<file path="config.mk">
export PLATFORM = asap7
export DESIGN_NAME = alu_wide_sequencer
export DESIGN_NICKNAME = d
export VERILOG_FILES = /design/src/rtl/alu_pkg.sv /design/src/rtl/alu_wide_sequencer.sv
export SDC_FILE = /design/constraint.sdc
export NUM_CORES = 1
export LEC_CHECK = 0
export BUFFER_PORTS_ARGS = -buffer_cell BUFx4_ASAP7_75t_R
export CAP_MARGIN = 20
export CORE_AREA = 0.8 0.8 9.9 10.1
export CORNER = WC
export DETAILED_ROUTE_END_ITERATION = 12
export DIE_AREA = 0 0 10.7 10.9
export GPL_ROUTABILITY_DRIVEN = 0
export PLACE_DENSITY = 0.85
export SETUP_SLACK_MARGIN = 10.0
export SYNTH_ARGS = -nofsm -noshare
export SYNTH_HDL_FRONTEND = slang
export SYNTH_SLANG_ARGS = --single-unit
</file>
<file path="constraint.sdc">
# times in ps, capacitances in fF
create_clock -name clk -period 840 [get_ports clk]
set_input_delay 84 -clock clk [delete_from_list [all_inputs] [get_ports clk]]
set_output_delay 84 -clock clk [all_outputs]
set_load 2 [all_outputs]
</file>
<file path="src/rtl/alu_pkg.sv">
// Shared ALU definitions: function-select codes, SREG bit positions and sequencer state encoding.
// Imported by the wide sequencer and by anything that drives the byte ALU.
package alu_pkg;

    localparam logic [3:0] FSL_ADD     = 4'h0;
    localparam logic [3:0] FSL_SUB     = 4'h1;
    localparam logic [3:0] FSL_ADDC    = 4'h2;
    localparam logic [3:0] FSL_SUBC    = 4'h3;
    localparam logic [3:0] FSL_XOR     = 4'h4;
    localparam logic [3:0] FSL_AND     = 4'h5;
    localparam logic [3:0] FSL_OR      = 4'h6;
    localparam logic [3:0] FSL_NAND    = 4'h7;
    localparam logic [3:0] FSL_NOR     = 4'h8;
    localparam logic [3:0] FSL_XNOR    = 4'h9;
    localparam logic [3:0] FSL_SHL     = 4'hA;
    localparam logic [3:0] FSL_SHR     = 4'hB;
    localparam logic [3:0] FSL_ROL     = 4'hC;
    localparam logic [3:0] FSL_ROR     = 4'hD;
    localparam logic [3:0] FSL_PASSB   = 4'hE;
    localparam logic [3:0] FSL_COMPARE = 4'hF;

    localparam int SREG_ZERO  = 0;
    localparam int SREG_CARRY = 1;
    localparam int SREG_SIGN  = 2;
    localparam int SREG_OVF   = 3;

    typedef enum logic [1:0] {
        ST_IDLE = 2'd0,
        ST_RUN  = 2'd1,
        ST_DONE = 2'd2
    } seq_state_t;

    function automatic logic op_is_arith(input logic [3:0] op);
        return (op == FSL_ADD) || (op == FSL_SUB);
    endfunction

    function automatic logic op_is_supported(input logic [3:0] op);
        return op_is_arith(op) || (op == FSL_XOR) || (op == FSL_AND) ||
               (op == FSL_OR) || (op == FSL_NAND);
    endfunction

endpackage

</file>
<file path="src/rtl/alu_wide_sequencer.sv">
// Runs NBYTES-wide add/sub/bitwise ops through the shared 8-bit ALU, one byte per cycle LSB first.
// Latency NBYTES+1 cycles accept-to-out_valid; accepts only in IDLE, result held until out_ready.
module alu_wide_sequencer
    import alu_pkg::*;
#(
    parameter int NBYTES = 2
) (
    input  logic                clk,
    input  logic                reset,
    input  logic                in_valid,
    output logic                in_ready,
    input  logic [3:0]          in_op,
    input  logic [8*NBYTES-1:0] in_a,
    input  logic [8*NBYTES-1:0] in_b,
    output logic                out_valid,
    input  logic                out_ready,
    output logic [8*NBYTES-1:0] out_result,
    output logic [3:0]          out_sreg,
    output logic                out_err,
    output logic [7:0]          alu_a,
    output logic [7:0]          alu_b,
    output logic [3:0]          alu_fsl,
    output logic                alu_cin,
    input  logic [7:0]          alu_result,
    input  logic [3:0]          alu_sreg
);

    localparam int W  = 8 * NBYTES;
    localparam int IW = (NBYTES > 1) ? $clog2(NBYTES) : 1;
    localparam logic [IW-1:0] LAST_IDX = IW'(NBYTES - 1);

    seq_state_t      r_state;
    logic [IW-1:0]   r_idx;
    logic [3:0]      r_op;
    logic [W-1:0]    r_a;
    logic [W-1:0]    r_b;
    logic            r_carry;
    logic            r_zacc;
    logic [W-1:0]    r_result;
    logic [3:0]      r_sreg;
    logic            r_err;

    logic            w_run;
    logic            w_first;
    logic            w_last;
    logic            w_arith;
    logic            w_unused_sreg;

    assign w_run   = (r_state == ST_RUN);
    assign w_first = (r_idx == '0);
    assign w_last  = (r_idx == LAST_IDX);
    assign w_arith = op_is_arith(r_op);

    // The ALU's own zero/sign flags only describe one byte; wide versions are rebuilt here.
    assign w_unused_sreg = alu_sreg[SREG_ZERO] ^ alu_sreg[SREG_SIGN];

    assign in_ready   = (r_state == ST_IDLE) && !reset;
    assign out_valid  = (r_state == ST_DONE);
    assign out_result = r_result;
    assign out_sreg   = r_sreg;
    assign out_err    = r_err;

    always_comb begin
        alu_a   = 8'h00;
        alu_b   = 8'h00;
        alu_fsl = FSL_ADD;
        alu_cin = 1'b0;
        if (w_run) begin
            alu_a = r_a[r_idx*8 +: 8];
            alu_b = r_b[r_idx*8 +: 8];
            case (r_op)
                FSL_ADD: begin
                    alu_fsl = w_first ? FSL_ADD : FSL_ADDC;
                    alu_cin = w_first ? 1'b0 : r_carry;
                end
                FSL_SUB: begin
                    alu_fsl = w_first ? FSL_SUB : FSL_SUBC;
                    alu_cin = w_first ? 1'b0 : r_carry;
                end
                default: alu_fsl = r_op;
            endcase
        end
    end

    always_ff @(posedge clk) begin
        if (reset) begin
            r_state  <= ST_IDLE;
            r_idx    <= '0;
            r_op     <= FSL_ADD;
            r_a      <= '0;
            r_b      <= '0;
            r_carry  <= 1'b0;
            r_zacc   <= 1'b1;
            r_result <= '0;
            r_sreg   <= 4'h0;
            r_err    <= 1'b0;
        end else begin
            case (r_state)
                ST_IDLE: begin
                    if (in_valid) begin
                        r_op     <= in_op;
                        r_a      <= in_a;
                        r_b      <= in_b;
                        r_idx    <= '0;
                        r_carry  <= 1'b0;
                        r_zacc   <= 1'b1;
                        r_result <= '0;
                        r_sreg   <= 4'h0;
                        if (op_is_supported(in_op)) begin
                            r_err   <= 1'b0;
                            r_state <= ST_RUN;
                        end else begin
                            r_err   <= 1'b1;
                            r_state <= ST_DONE;
                        end
                    end
                end
                ST_RUN: begin
                    r_result[r_idx*8 +: 8] <= alu_result;
                    r_carry <= alu_sreg[SREG_CARRY];
                    r_zacc  <= r_zacc & (alu_result == 8'h00);
                    if (w_last) begin
                        // Top byte sets the wide flags; bitwise ops never report carry/overflow.
                        r_sreg[SREG_ZERO]  <= r_zacc & (alu_result == 8'h00);
                        r_sreg[SREG_CARRY] <= w_arith & alu_sreg[SREG_CARRY];
                        r_sreg[SREG_SIGN]  <= alu_result[7];
                        r_sreg[SREG_OVF]   <= w_arith & alu_sreg[SREG_OVF];
                        r_idx   <= '0;
                        r_state <= ST_DONE;
                    end else begin
                        r_idx <= r_idx + 1'b1;
                    end
                end
                ST_DONE: begin
                    if (out_ready) begin
                        r_state <= ST_IDLE;
                    end
                end
                default: r_state <= ST_IDLE;
            endcase
        end
    end

endmodule

</file>
==> out/results.ini, run 1 <==
[global_route]
grt_start_max_net_pins = 58
grt_remaining_overflow = 0
grt_util_m3 = 0.153
grt_util_m4 = 0.0454
use_m2 = 0.191
grt_pass1_wl_um = 1290
grt_use_total = 0.0858
grt_pass1_vias = 2821
busiest_layer = M2

[detailed_routing]
drc = 0
dr.pass1.iters = 4
drt-total-wl_um = 781
drtIter0Drc = 101
final_antenna_net_count = 0
vias = 2887
wl_per_cell_um = 1.75
via_per_inst = 6.46

[timing]
fmax_mhz = 1470
final.setup.tns_ps = 0
skew_ps = 9.15
rsz0062_at_grt = no
period_needed_ps = 682
min_period_over_period = 0.812
finalSetupViolCount = 0
finalHoldViolCount = 0
drv_slew = 0
max-slew-margin-rel = 0.212
worst_pin_slew_ps = 252

[synthesis]
syn_area_um2 = 46.0
syn-num-nets = 379
yosys.area.top_type = DFFHQNx1
synth_top_area_share = 0.393
ys_ff_latch = 62
synth_area_per_cell_um2 = 0.141
yosysUniqueCellTypes = 28
netlist_instances = 327
synth.area.top_cells = DFFHQNx1, BUFx6f, OAI22x1
synth-seq-area-share = 0.393
ys_warn_count = 1

[hold_path]
hold_start = reset
hold_path_class = primary input to flop
holdPathEnd = out_sreg[2]
min_path_cells = 2

[floorplanning]
dieArea_um2 = 117
start_util = 0.553
fp.dieH_um = 10.9
rows = 34
io_pins = 96
die_x_um = 10.7
coreArea_um2 = 83.3

[power_and_ir_drop]
cellPowerDensity_mw_per_mm2 = 2970
irDropWorstVdd_mv = 0.850
p_leak_nw = 733

[clock_tree]
cts_setup_buffers = 0
cts.clk_slew.worst_paths_ps = 51
post_cts_resized = 0
cts_buffer_depth = 2
worstSkewPairLatency_ps = 95
cts_hold_buffers = 0
cts_buffers = 9
cts_tree = built
root_buffer = BUFx2
cts_sinks = 62
cts_max_level = 3

[setup_path]
crit_type = flop to primary output
worst_ep_required_time_ps = 756
crit_path_end_kind = primary output
rrSetupSlack_ps = 327
worstSetupStartpointType = flop
r2r_cells = 5
worst-path-max-fanout = 13
r2r_start = r_state[1]
critPathLaunch = r_state[1]
critPathArrivalTime_ps = 599
r2r-end = out_result[6]

[placement]
place_inst = 431
port_buffers = 93
hpwlAfterDp_um = 547

[status]
status = finished, final reports clean

[final_layout]
nFillCells = 432
fin_cells = 447
diodes = 0
nNetsFinal = 426
drive_gt1_frac = 0.475
area_delta_synth_final_pct = 12.4

[flow_run]
drv_cap = 0

[worst max-delay path by stage]
| stage | slack (ps) | endpoint | cells after the start |
|---|---|---|---|
| floorplan | 434 | alu_a[0] | 5 |
| global placement | 272 | alu_a[6] | 5 |
| detailed placement | 268 | alu_a[6] | 5 |
| CTS | 154 | alu_a[6] | 5 |
| global route | 123 | alu_a[6] | 5 |
| finish | 158 | alu_a[6] | 5 |
[metrics by stage]
step,hold slack (ps),worst slack (ps),area [um2],utilization,power [mW]
3_3_place_gp,86.3,272,50.2,0.603,0.111
3_5_place_dp,86.7,268,50.2,0.603,0.111
2_1_floorplan,82.5,434,46.0,-,0.114
5_1_grt,7.77,123,51.7,0.621,0.158
4_1_cts,13.4,154,51.7,0.621,0.154
6_report,13.7,158,51.7,0.621,0.154
[metal layers]
metal / vias to the layer above / wire length (um)
M3: 187 / 354
M7: - / 0
M4: 46 / 95
M5: 0 / 33
M2: 1490 / 297
M1: 1164 / -
M6: 0 / 0
[cells by family (layout without fill, tap and decap cells)]
logic type,after synthesis,after routing,synth area share
buf+inv,98,150,0.204
compound gates,86,86,0.244
simple gates,81,81,0.160
flops,62,62,0.393
[final cells by class]
class                   instances  area (um2)  area share
clock inverters                 4       0.321     0.00620
inverters                      37        1.71      0.0330
well taps                      68        1.98      0.0383
multi-input cells             167        18.6       0.359
repair buffers                 97        9.91       0.192
clock buffers                  12        1.18      0.0228
flip-flops and latches         62        18.1       0.349
[flip-flops by register name (all words and copies together) (netlist names)]
register,cells
out_result,16
r_b,16
r_zacc,1
r_a,16
out_err,1
out_sreg,4
r_idx,1
r_state,2
r_carry,1
r_op,4
[report_power, final]
| group | switching, mW | internal, mW | leakage [nW] |
|---|---|---|---|
| clock | 0.0256 | 0.0197 | 23.8 |
| combinational | 0.0129 | 0.0153 | 541 |
| sequential | 0.00464 | 0.0750 | 169 |
| total | 0.0431 | 0.110 | 733 |
[critical path, stage by stage (launching register included)]
cell,delay (ps)
DFFHQNx1,137
INVx1,65
OR3x1,126
BUFx5,97
OAI22x1,25
BUFx4,49
[synthesized netlist by cell type]
cell      count
DFFHQNx1     62
NAND2x1      38
OA211x2      37
INVx1        36
BUFx6f       32
OAI22x1      32
AND2x2       18
BUFx2        16
BUFx3         8
NOR2x1        7
OA21x2        6
OR3x1         5
AND3x1        4
AOI21x1       4
BUFx12f       4
OR5x1         3
AO31x2        2
AOI211x1      2
OR2x2         2
AND4x1        1
AO21x1        1
AO22x1        1
BUFx4f        1
INVx6         1
NAND3x1       1
NOR3x1        1
OAI21x1       1
OR4x1         1
[placed cells by master (no fill, tap or decap), types with 2 or more instances in the layout]
cell / instances
AND2x2: 18
AND3x1: 4
AO31x2: 2
AOI211x1: 2
AOI21x1: 4
BUFx10: 2
BUFx2: 10
BUFx4: 93
DFFHQNx1: 62
INVx1: 35
INVx3: 3
NAND2x1: 38
NOR2x1: 7
OA211x2: 37
OA21x2: 6
OAI22x1: 32
OR2x2: 2
OR3x1: 5
OR5x1: 3
Power figures use the tool's default switching activity.
==> inputs of run 2 (changes only) <==
--- a/config.mk
+++ b/config.mk
@@ -7,12 +7,12 @@
 export LEC_CHECK = 0
 export BUFFER_PORTS_ARGS = -buffer_cell BUFx4_ASAP7_75t_R
 export CAP_MARGIN = 20
-export CORE_AREA = 0.8 0.8 9.9 10.1
+export CORE_AREA = 0.8 0.8 10.2 10.4
 export CORNER = WC
 export DETAILED_ROUTE_END_ITERATION = 12
-export DIE_AREA = 0 0 10.7 10.9
+export DIE_AREA = 0 0 11 11.2
 export GPL_ROUTABILITY_DRIVEN = 0
-export PLACE_DENSITY = 0.85
+export PLACE_DENSITY = 0.8
 export SETUP_SLACK_MARGIN = 10.0
 export SYNTH_ARGS = -nofsm -noshare
 export SYNTH_HDL_FRONTEND = slang
==> constraint.sdc (replaced) <==
# times in ps, capacitances in fF
create_clock -name clk -period 650 [get_ports clk]
set_input_delay 65 -clock clk [delete_from_list [all_inputs] [get_ports clk]]
set_output_delay 65 -clock clk [all_outputs]
set_load 2 [all_outputs]
==> run 2 against run 1 <==
Net effect: via count down 0.38%; clock skew down 2.1 ps; worst setup slack worse by 100 ps; sequential power up 29%; cell area down 0.17%; critical path depth unchanged; die area up 5.6%; register-to-register slack worse by 170 ps; combinational power up 28%; first-iteration DRC count down 42%; largest power group unchanged; utilization down 3.6 points; global-route usage down 0.77 points.
==> out/results.ini, run 2 (synthesis results as in run 1) <==
[setup_path]
worst-path-max-fanout = 12  ; -1
slowest_delay_ps = 137  ; about the same
crit_type = flop to primary output
critical_path.cell_chain = INVx1 > OR3x2 > BUFx3 > OAI22x1 > BUFx4
critPathBufInv = 3  ; unchanged
critPathArrivalTime_ps = 531  ; -67 ps
rrSetupSlack_ps = 156  ; -171 ps
crit_family = buffers and inverters
crit_path_end_kind = primary output
worst_ep_required_time_ps = 585  ; -171 ps
slowest_stage = DFFHQNx1
worstSetupStartpointType = flop

[timing]
max-slew-margin-rel = 0.223  ; +0.0102
rsz0062_at_grt = no
min_period_over_period = 0.917
fmax_mhz = 1680
drv_slew = 0  ; unchanged
worst_pin_slew_ps = 249  ; -3.26 ps
finalHoldViolCount = 0  ; unchanged
period_needed_ps = 596
finalSetupViolCount = 0  ; unchanged
skew_ps = 7.09  ; -2.07 ps
final.setup.tns_ps = 0  ; unchanged

[final_layout]
final_cell_mix = BUFx4, DFFHQNx1, NAND2x1, OA211x2, INVx1
diodes = 0  ; unchanged
finalInstanceArea_um2 = 51.7  ; -0.17%
fin_cells = 450  ; +0.67%
final_common_cell = BUFx4
drive_gt1_frac = 0.479  ; +0.00401
area_delta_synth_final_pct = 12.2
nNetsFinal = 428  ; +0.47%
nFillCells = 484  ; +12%

[detailed_routing]
dr.pass1.iters = 2  ; -2
wl_per_cell_um = 1.70  ; -2.8%
drc = 0  ; unchanged
via_per_inst = 6.39  ; -1.0%
final_antenna_net_count = 0  ; unchanged
vias = 2876  ; -0.38%
drt-total-wl_um = 764  ; -2.2%
drtIter0Drc = 59  ; -42%

[clock_tree]
cts_buffer_depth = 2  ; unchanged
cts_max_level = 3  ; unchanged
root_buffer = BUFx2
cts.clk_slew.worst_paths_ps = 45  ; -6 ps
cts_tree = built
worstSkewPairLatency_ps = 90  ; -4 ps
cts_sinks = 62  ; unchanged
cts_buffers = 9  ; unchanged

[placement]
place_inst = 434  ; +0.70%
port_buffers = 93  ; unchanged
place_area_um2 = 50.3  ; +0.12%
hpwlAfterDp_um = 540  ; -1.4%

[hold_path]
hold_path_class = primary input to flop

[global_route]
grt_remaining_overflow = 0  ; unchanged
grt_start_max_net_pins = 76  ; +31%
grt_pass1_wl_um = 1260  ; -2.1%
grt_pass1_vias = 2903  ; +2.9%
grt_use_total = 0.0781  ; -0.00768

[power_and_ir_drop]
cellPowerDensity_mw_per_mm2 = 3710  ; +25%
p_leak_nw = 727  ; -0.80%
irDropWorstVdd_mv = 1.09  ; +28%

[floorplanning]
io_pins = 96  ; unchanged
rows = 35  ; +2.9%
coreArea_um2 = 88.3  ; +6.0%
fp.dieH_um = 11.2  ; +2.8%
start_util = 0.521  ; -0.0313
dieArea_um2 = 123  ; +5.6%
die_x_um = 11  ; +2.8%

[flow_run]
drv_cap = 0  ; unchanged

[status]
status = finished, final reports clean

[run 2: per-stage QoR]
step	power, mW	setup WS (ps)	utilization	hold WS, ps
finish	0.191	53.8	0.585	13.8
global route	0.198	23.2	0.585	7.73
CTS	0.192	34.0	0.585	12.0
detailed placement	0.144	145	0.570	89.8
global placement	0.143	147	0.570	87.5
floorplan	0.148	263	-	82.5
[run 2: layer usage]
layer,up-vias,GRT usage,wire [um]
M4,53,0.0419,84
M3,172,0.150,349
M6,0,0,0
M1,1167,-,-
M5,0,0.0291,32
M7,-,0,0
M2,1484,0.162,297
[run 2: tightest hold or removal path: cells and delay by family]
kind	cells	cell delay [ps]
buffers and inverters	1	27
and+or+nand+nor	1	24
AOI/OAI and AO/OA	1	14
[run 2: report_power, final]
group          switching (mW)  internal [mW]  total [mW]
Clock                  0.0295         0.0218      0.0514
Sequential            0.00598         0.0970       0.103
Combinational          0.0166         0.0198      0.0370
Total                  0.0521          0.139       0.191
[run 2: path summary, 6_finish.rpt]
check | startpoint | cells after the start | to
worst max-delay path | r_state[1] | 5 | alu_b[4]
worst min-delay path | out_ready | 3 | r_state[1]
worst max register to register | r_state[1] | 5 | r_b[13]
worst min register to register | out_err | 1 | out_err
[run 2: final cells by class]
type	instances	area (um2)	share of cell area
Clock buffer	15	1.27	0.0246
Inverter	37	1.71	0.0330
Multi-Input combinational cell	167	18.6	0.360
Sequential cell	62	18.1	0.350
Tap cell	70	2.04	0.0395
Timing Repair Buffer	99	9.99	0.193
[run 2: repair_timing]
item	4_1_cts	5_1_grt
hold buffers	1	0
hold endpoints to repair	6	0
setup buffers	0	0
setup endpoints to repair	0	12
gates resized for setup	0	1
==> inputs of run 3 (changes only) <==
--- a/config.mk
+++ b/config.mk
@@ -13,7 +13,10 @@
 export DIE_AREA = 0 0 11 11.2
 export GPL_ROUTABILITY_DRIVEN = 0
 export PLACE_DENSITY = 0.8
+export RECOVER_POWER = 25
 export SETUP_SLACK_MARGIN = 10.0
+export SKIP_CTS_REPAIR_TIMING = 1
 export SYNTH_ARGS = -nofsm -noshare
 export SYNTH_HDL_FRONTEND = slang
 export SYNTH_SLANG_ARGS = --single-unit
+export TNS_END_PERCENT = 5
==> run 3 against run 2 <==
Net effect: clock skew decreased by 0.44 ps; maximum frequency increased by 0.14%; non-clock buffer count unchanged; clock-buffer cell count unchanged; first-iteration DRC count decreased by 5.1%; total power decreased by 0.14%; sequential cell count unchanged; cell area decreased by 0.14%; cell count unchanged.
==> out/results.ini, run 3 (synthesis results as in run 1) <==
[timing]
rsz0062_at_grt = no
period_needed_ps = 595  ; -0.848 ps
max-slew-margin-rel = 0.228  ; +0.00554
finalSetupViolCount = 0  ; unchanged
fmax_mhz = 1680  ; +0.14%
min_period_over_period = 0.916  ; -0.00131
finalHoldViolCount = 0  ; unchanged
skew_ps = 6.65  ; -0.437 ps
worst_pin_slew_ps = 247  ; -1.77 ps
final.setup.tns_ps = 0  ; unchanged
drv_slew = 0  ; unchanged

[clock_tree]
worstSkewPairLatency_ps = 90  ; about the same
root_buffer = BUFx2
cts_tree = built
cts_buffers = 9  ; unchanged
cts.clk_slew.worst_paths_ps = 45  ; about the same
cts_sinks = 62  ; unchanged
cts_max_level = 3  ; unchanged
cts_buffer_depth = 2  ; unchanged

[setup_path]
r2r_cells = 5  ; unchanged
crit_type = flop to primary output
crit_cells = 5  ; unchanged
slowest_stage = DFFHQNx1
r2r_start = r_state[0]
r2r-end = r_b[13]
critPathArrivalTime_ps = 530  ; about the same
worst-path-max-fanout = 12  ; unchanged
crit_path_end_kind = primary output
slowest_delay_ps = 137  ; about the same
critical_path.cell_chain = INVx1 > OR3x2 > BUFx3 > OAI22x1 > BUFx4
crit_family = buffers and inverters
critPathBufInv = 3  ; unchanged
worstSetupStartpointType = flop
rrSetupSlack_ps = 148  ; -7 ps
worst_ep_required_time_ps = 585  ; about the same

[detailed_routing]
wl_m4_um = 84  ; unchanged
vias = 2867  ; -0.31%
final_antenna_net_count = 0  ; unchanged
dr.pass1.iters = 4  ; +2
wl_per_cell_um = 1.69  ; -0.52%
m3_length_um = 347  ; -0.57%
drtIter0Drc = 56  ; -5.1%
drc = 0  ; unchanged
via_per_inst = 6.37  ; -0.31%
drt-total-wl_um = 760  ; -0.52%
wl_m2_um = 298  ; +0.34%

[power_and_ir_drop]
irDropWorstVdd_mv = 1.09  ; -0.12%
pwr-share-comb = 0.193  ; about the same
p_leak_nw = 723  ; -0.53%
clkPwrFrac = 0.268  ; about the same
p_switching_uw = 51.9  ; -0.40%
cellPowerDensity_mw_per_mm2 = 3710  ; about the same
seqPwrFrac = 0.539  ; about the same
p_sw_frac = 0.271  ; -0.000713
intPower_uw = 139  ; about the same

[final_layout]
diodes = 0  ; unchanged
multi_input_comb_area_um2 = 18.6  ; unchanged
ff_latch_area_um2 = 18.1  ; unchanged
final_common_cell = BUFx4
area_delta_synth_final_pct = 12.1
drive_gt1_frac = 0.476  ; -0.00263
nNetsFinal = 428  ; unchanged
nFillCells = 482  ; -0.41%
final_util = 0.584  ; -0.000826
final_cell_mix = BUFx4, DFFHQNx1, NAND2x1, OA211x2, INVx1

[global_route]
grt_pass1_vias = 2897  ; -0.21%
grt_pass1_wl_um = 1260  ; -0.24%
grt_start_max_net_pins = 76  ; unchanged
grt_use_total = 0.0780  ; -0.000116
grt_remaining_overflow = 0  ; unchanged

[floorplanning]
start_util = 0.521  ; unchanged
coreArea_um2 = 88.3  ; unchanged
io_pins = 96  ; unchanged
dieArea_um2 = 123  ; unchanged
fp.dieH_um = 11.2  ; unchanged
die_x_um = 11  ; unchanged
rows = 35  ; unchanged

[hold_path]
min_path_cells = 3  ; unchanged
holdPathEnd = r_state[1]
hold_start = out_ready
hold_path_class = primary input to flop

[placement]
port_buffers = 93  ; unchanged
hpwlAfterDp_um = 540  ; unchanged

[flow_run]
drv_cap = 0  ; unchanged

[status]
status = finished, final reports clean

[run 3: changes by cell type in the layout (fill, tap and decap cells not counted)]
cell	previous run	this run
INVx1	35	36
INVx6	1	0
[run 3: final cells by class]
cell class / instances / share of cell area
inverter: 37 / 0.0317
sequential: 62 / 0.350
multi-input combinational: 167 / 0.360
tap: 70 / 0.0396
clock buffer: 15 / 0.0246
timing repair buffer: 99 / 0.194
[run 3: through the flow]
step                      hold slack (ps)  power, mW  instance area, um2  setup WS [ps]  std cells
after floorplan                      82.5      0.148                46.0            263        327
after global placement               87.5      0.143                50.3            147        434
after detailed placement             89.8      0.144                50.3            145        434
after CTS                           -1.32      0.192                51.6           34.0        449
after global routing                 7.73      0.197                51.6           23.5        450
final                                13.9      0.191                51.6           54.6        450
[run 3: how the worst max path moves through the flow]
stage                    start       end  slack, ps
detailed placement  r_state[1]  alu_a[1]        145
floorplan                r_idx  alu_a[0]        263
CTS                 r_state[1]  alu_b[4]         34
global route        r_state[1]  alu_b[4]         23
finish              r_state[1]  alu_b[4]         55
global placement    r_state[1]  alu_b[4]        147
[run 3: routing by layer]
layer  track usage  vias to the layer above  share of wire
M4          0.0416                       51           0.11
M1               -                     1167              -
M6               0                        0              0
M2           0.163                     1470           0.39
M3           0.149                      179           0.46
M7               0                        -              0
M5          0.0291                        0          0.039
[run 3: power by group through the flow]
stage	logic (mW)	clock network [mW]	registers (mW)
floorplan	0.0419	0	0.106
global placement	0.0366	0	0.107
detailed placement	0.0367	0	0.107
CTS	0.0370	0.0518	0.103
global route	0.0388	0.0550	0.103
finish	0.0368	0.0513	0.103
[run 3: worst reg2reg max path, stage by stage (launching register included)]
cell and delay [ps]:
DFFHQNx1 127, INVx1 76, OR3x1 71, BUFx5 85, NAND2x1 74, OA211x2 47
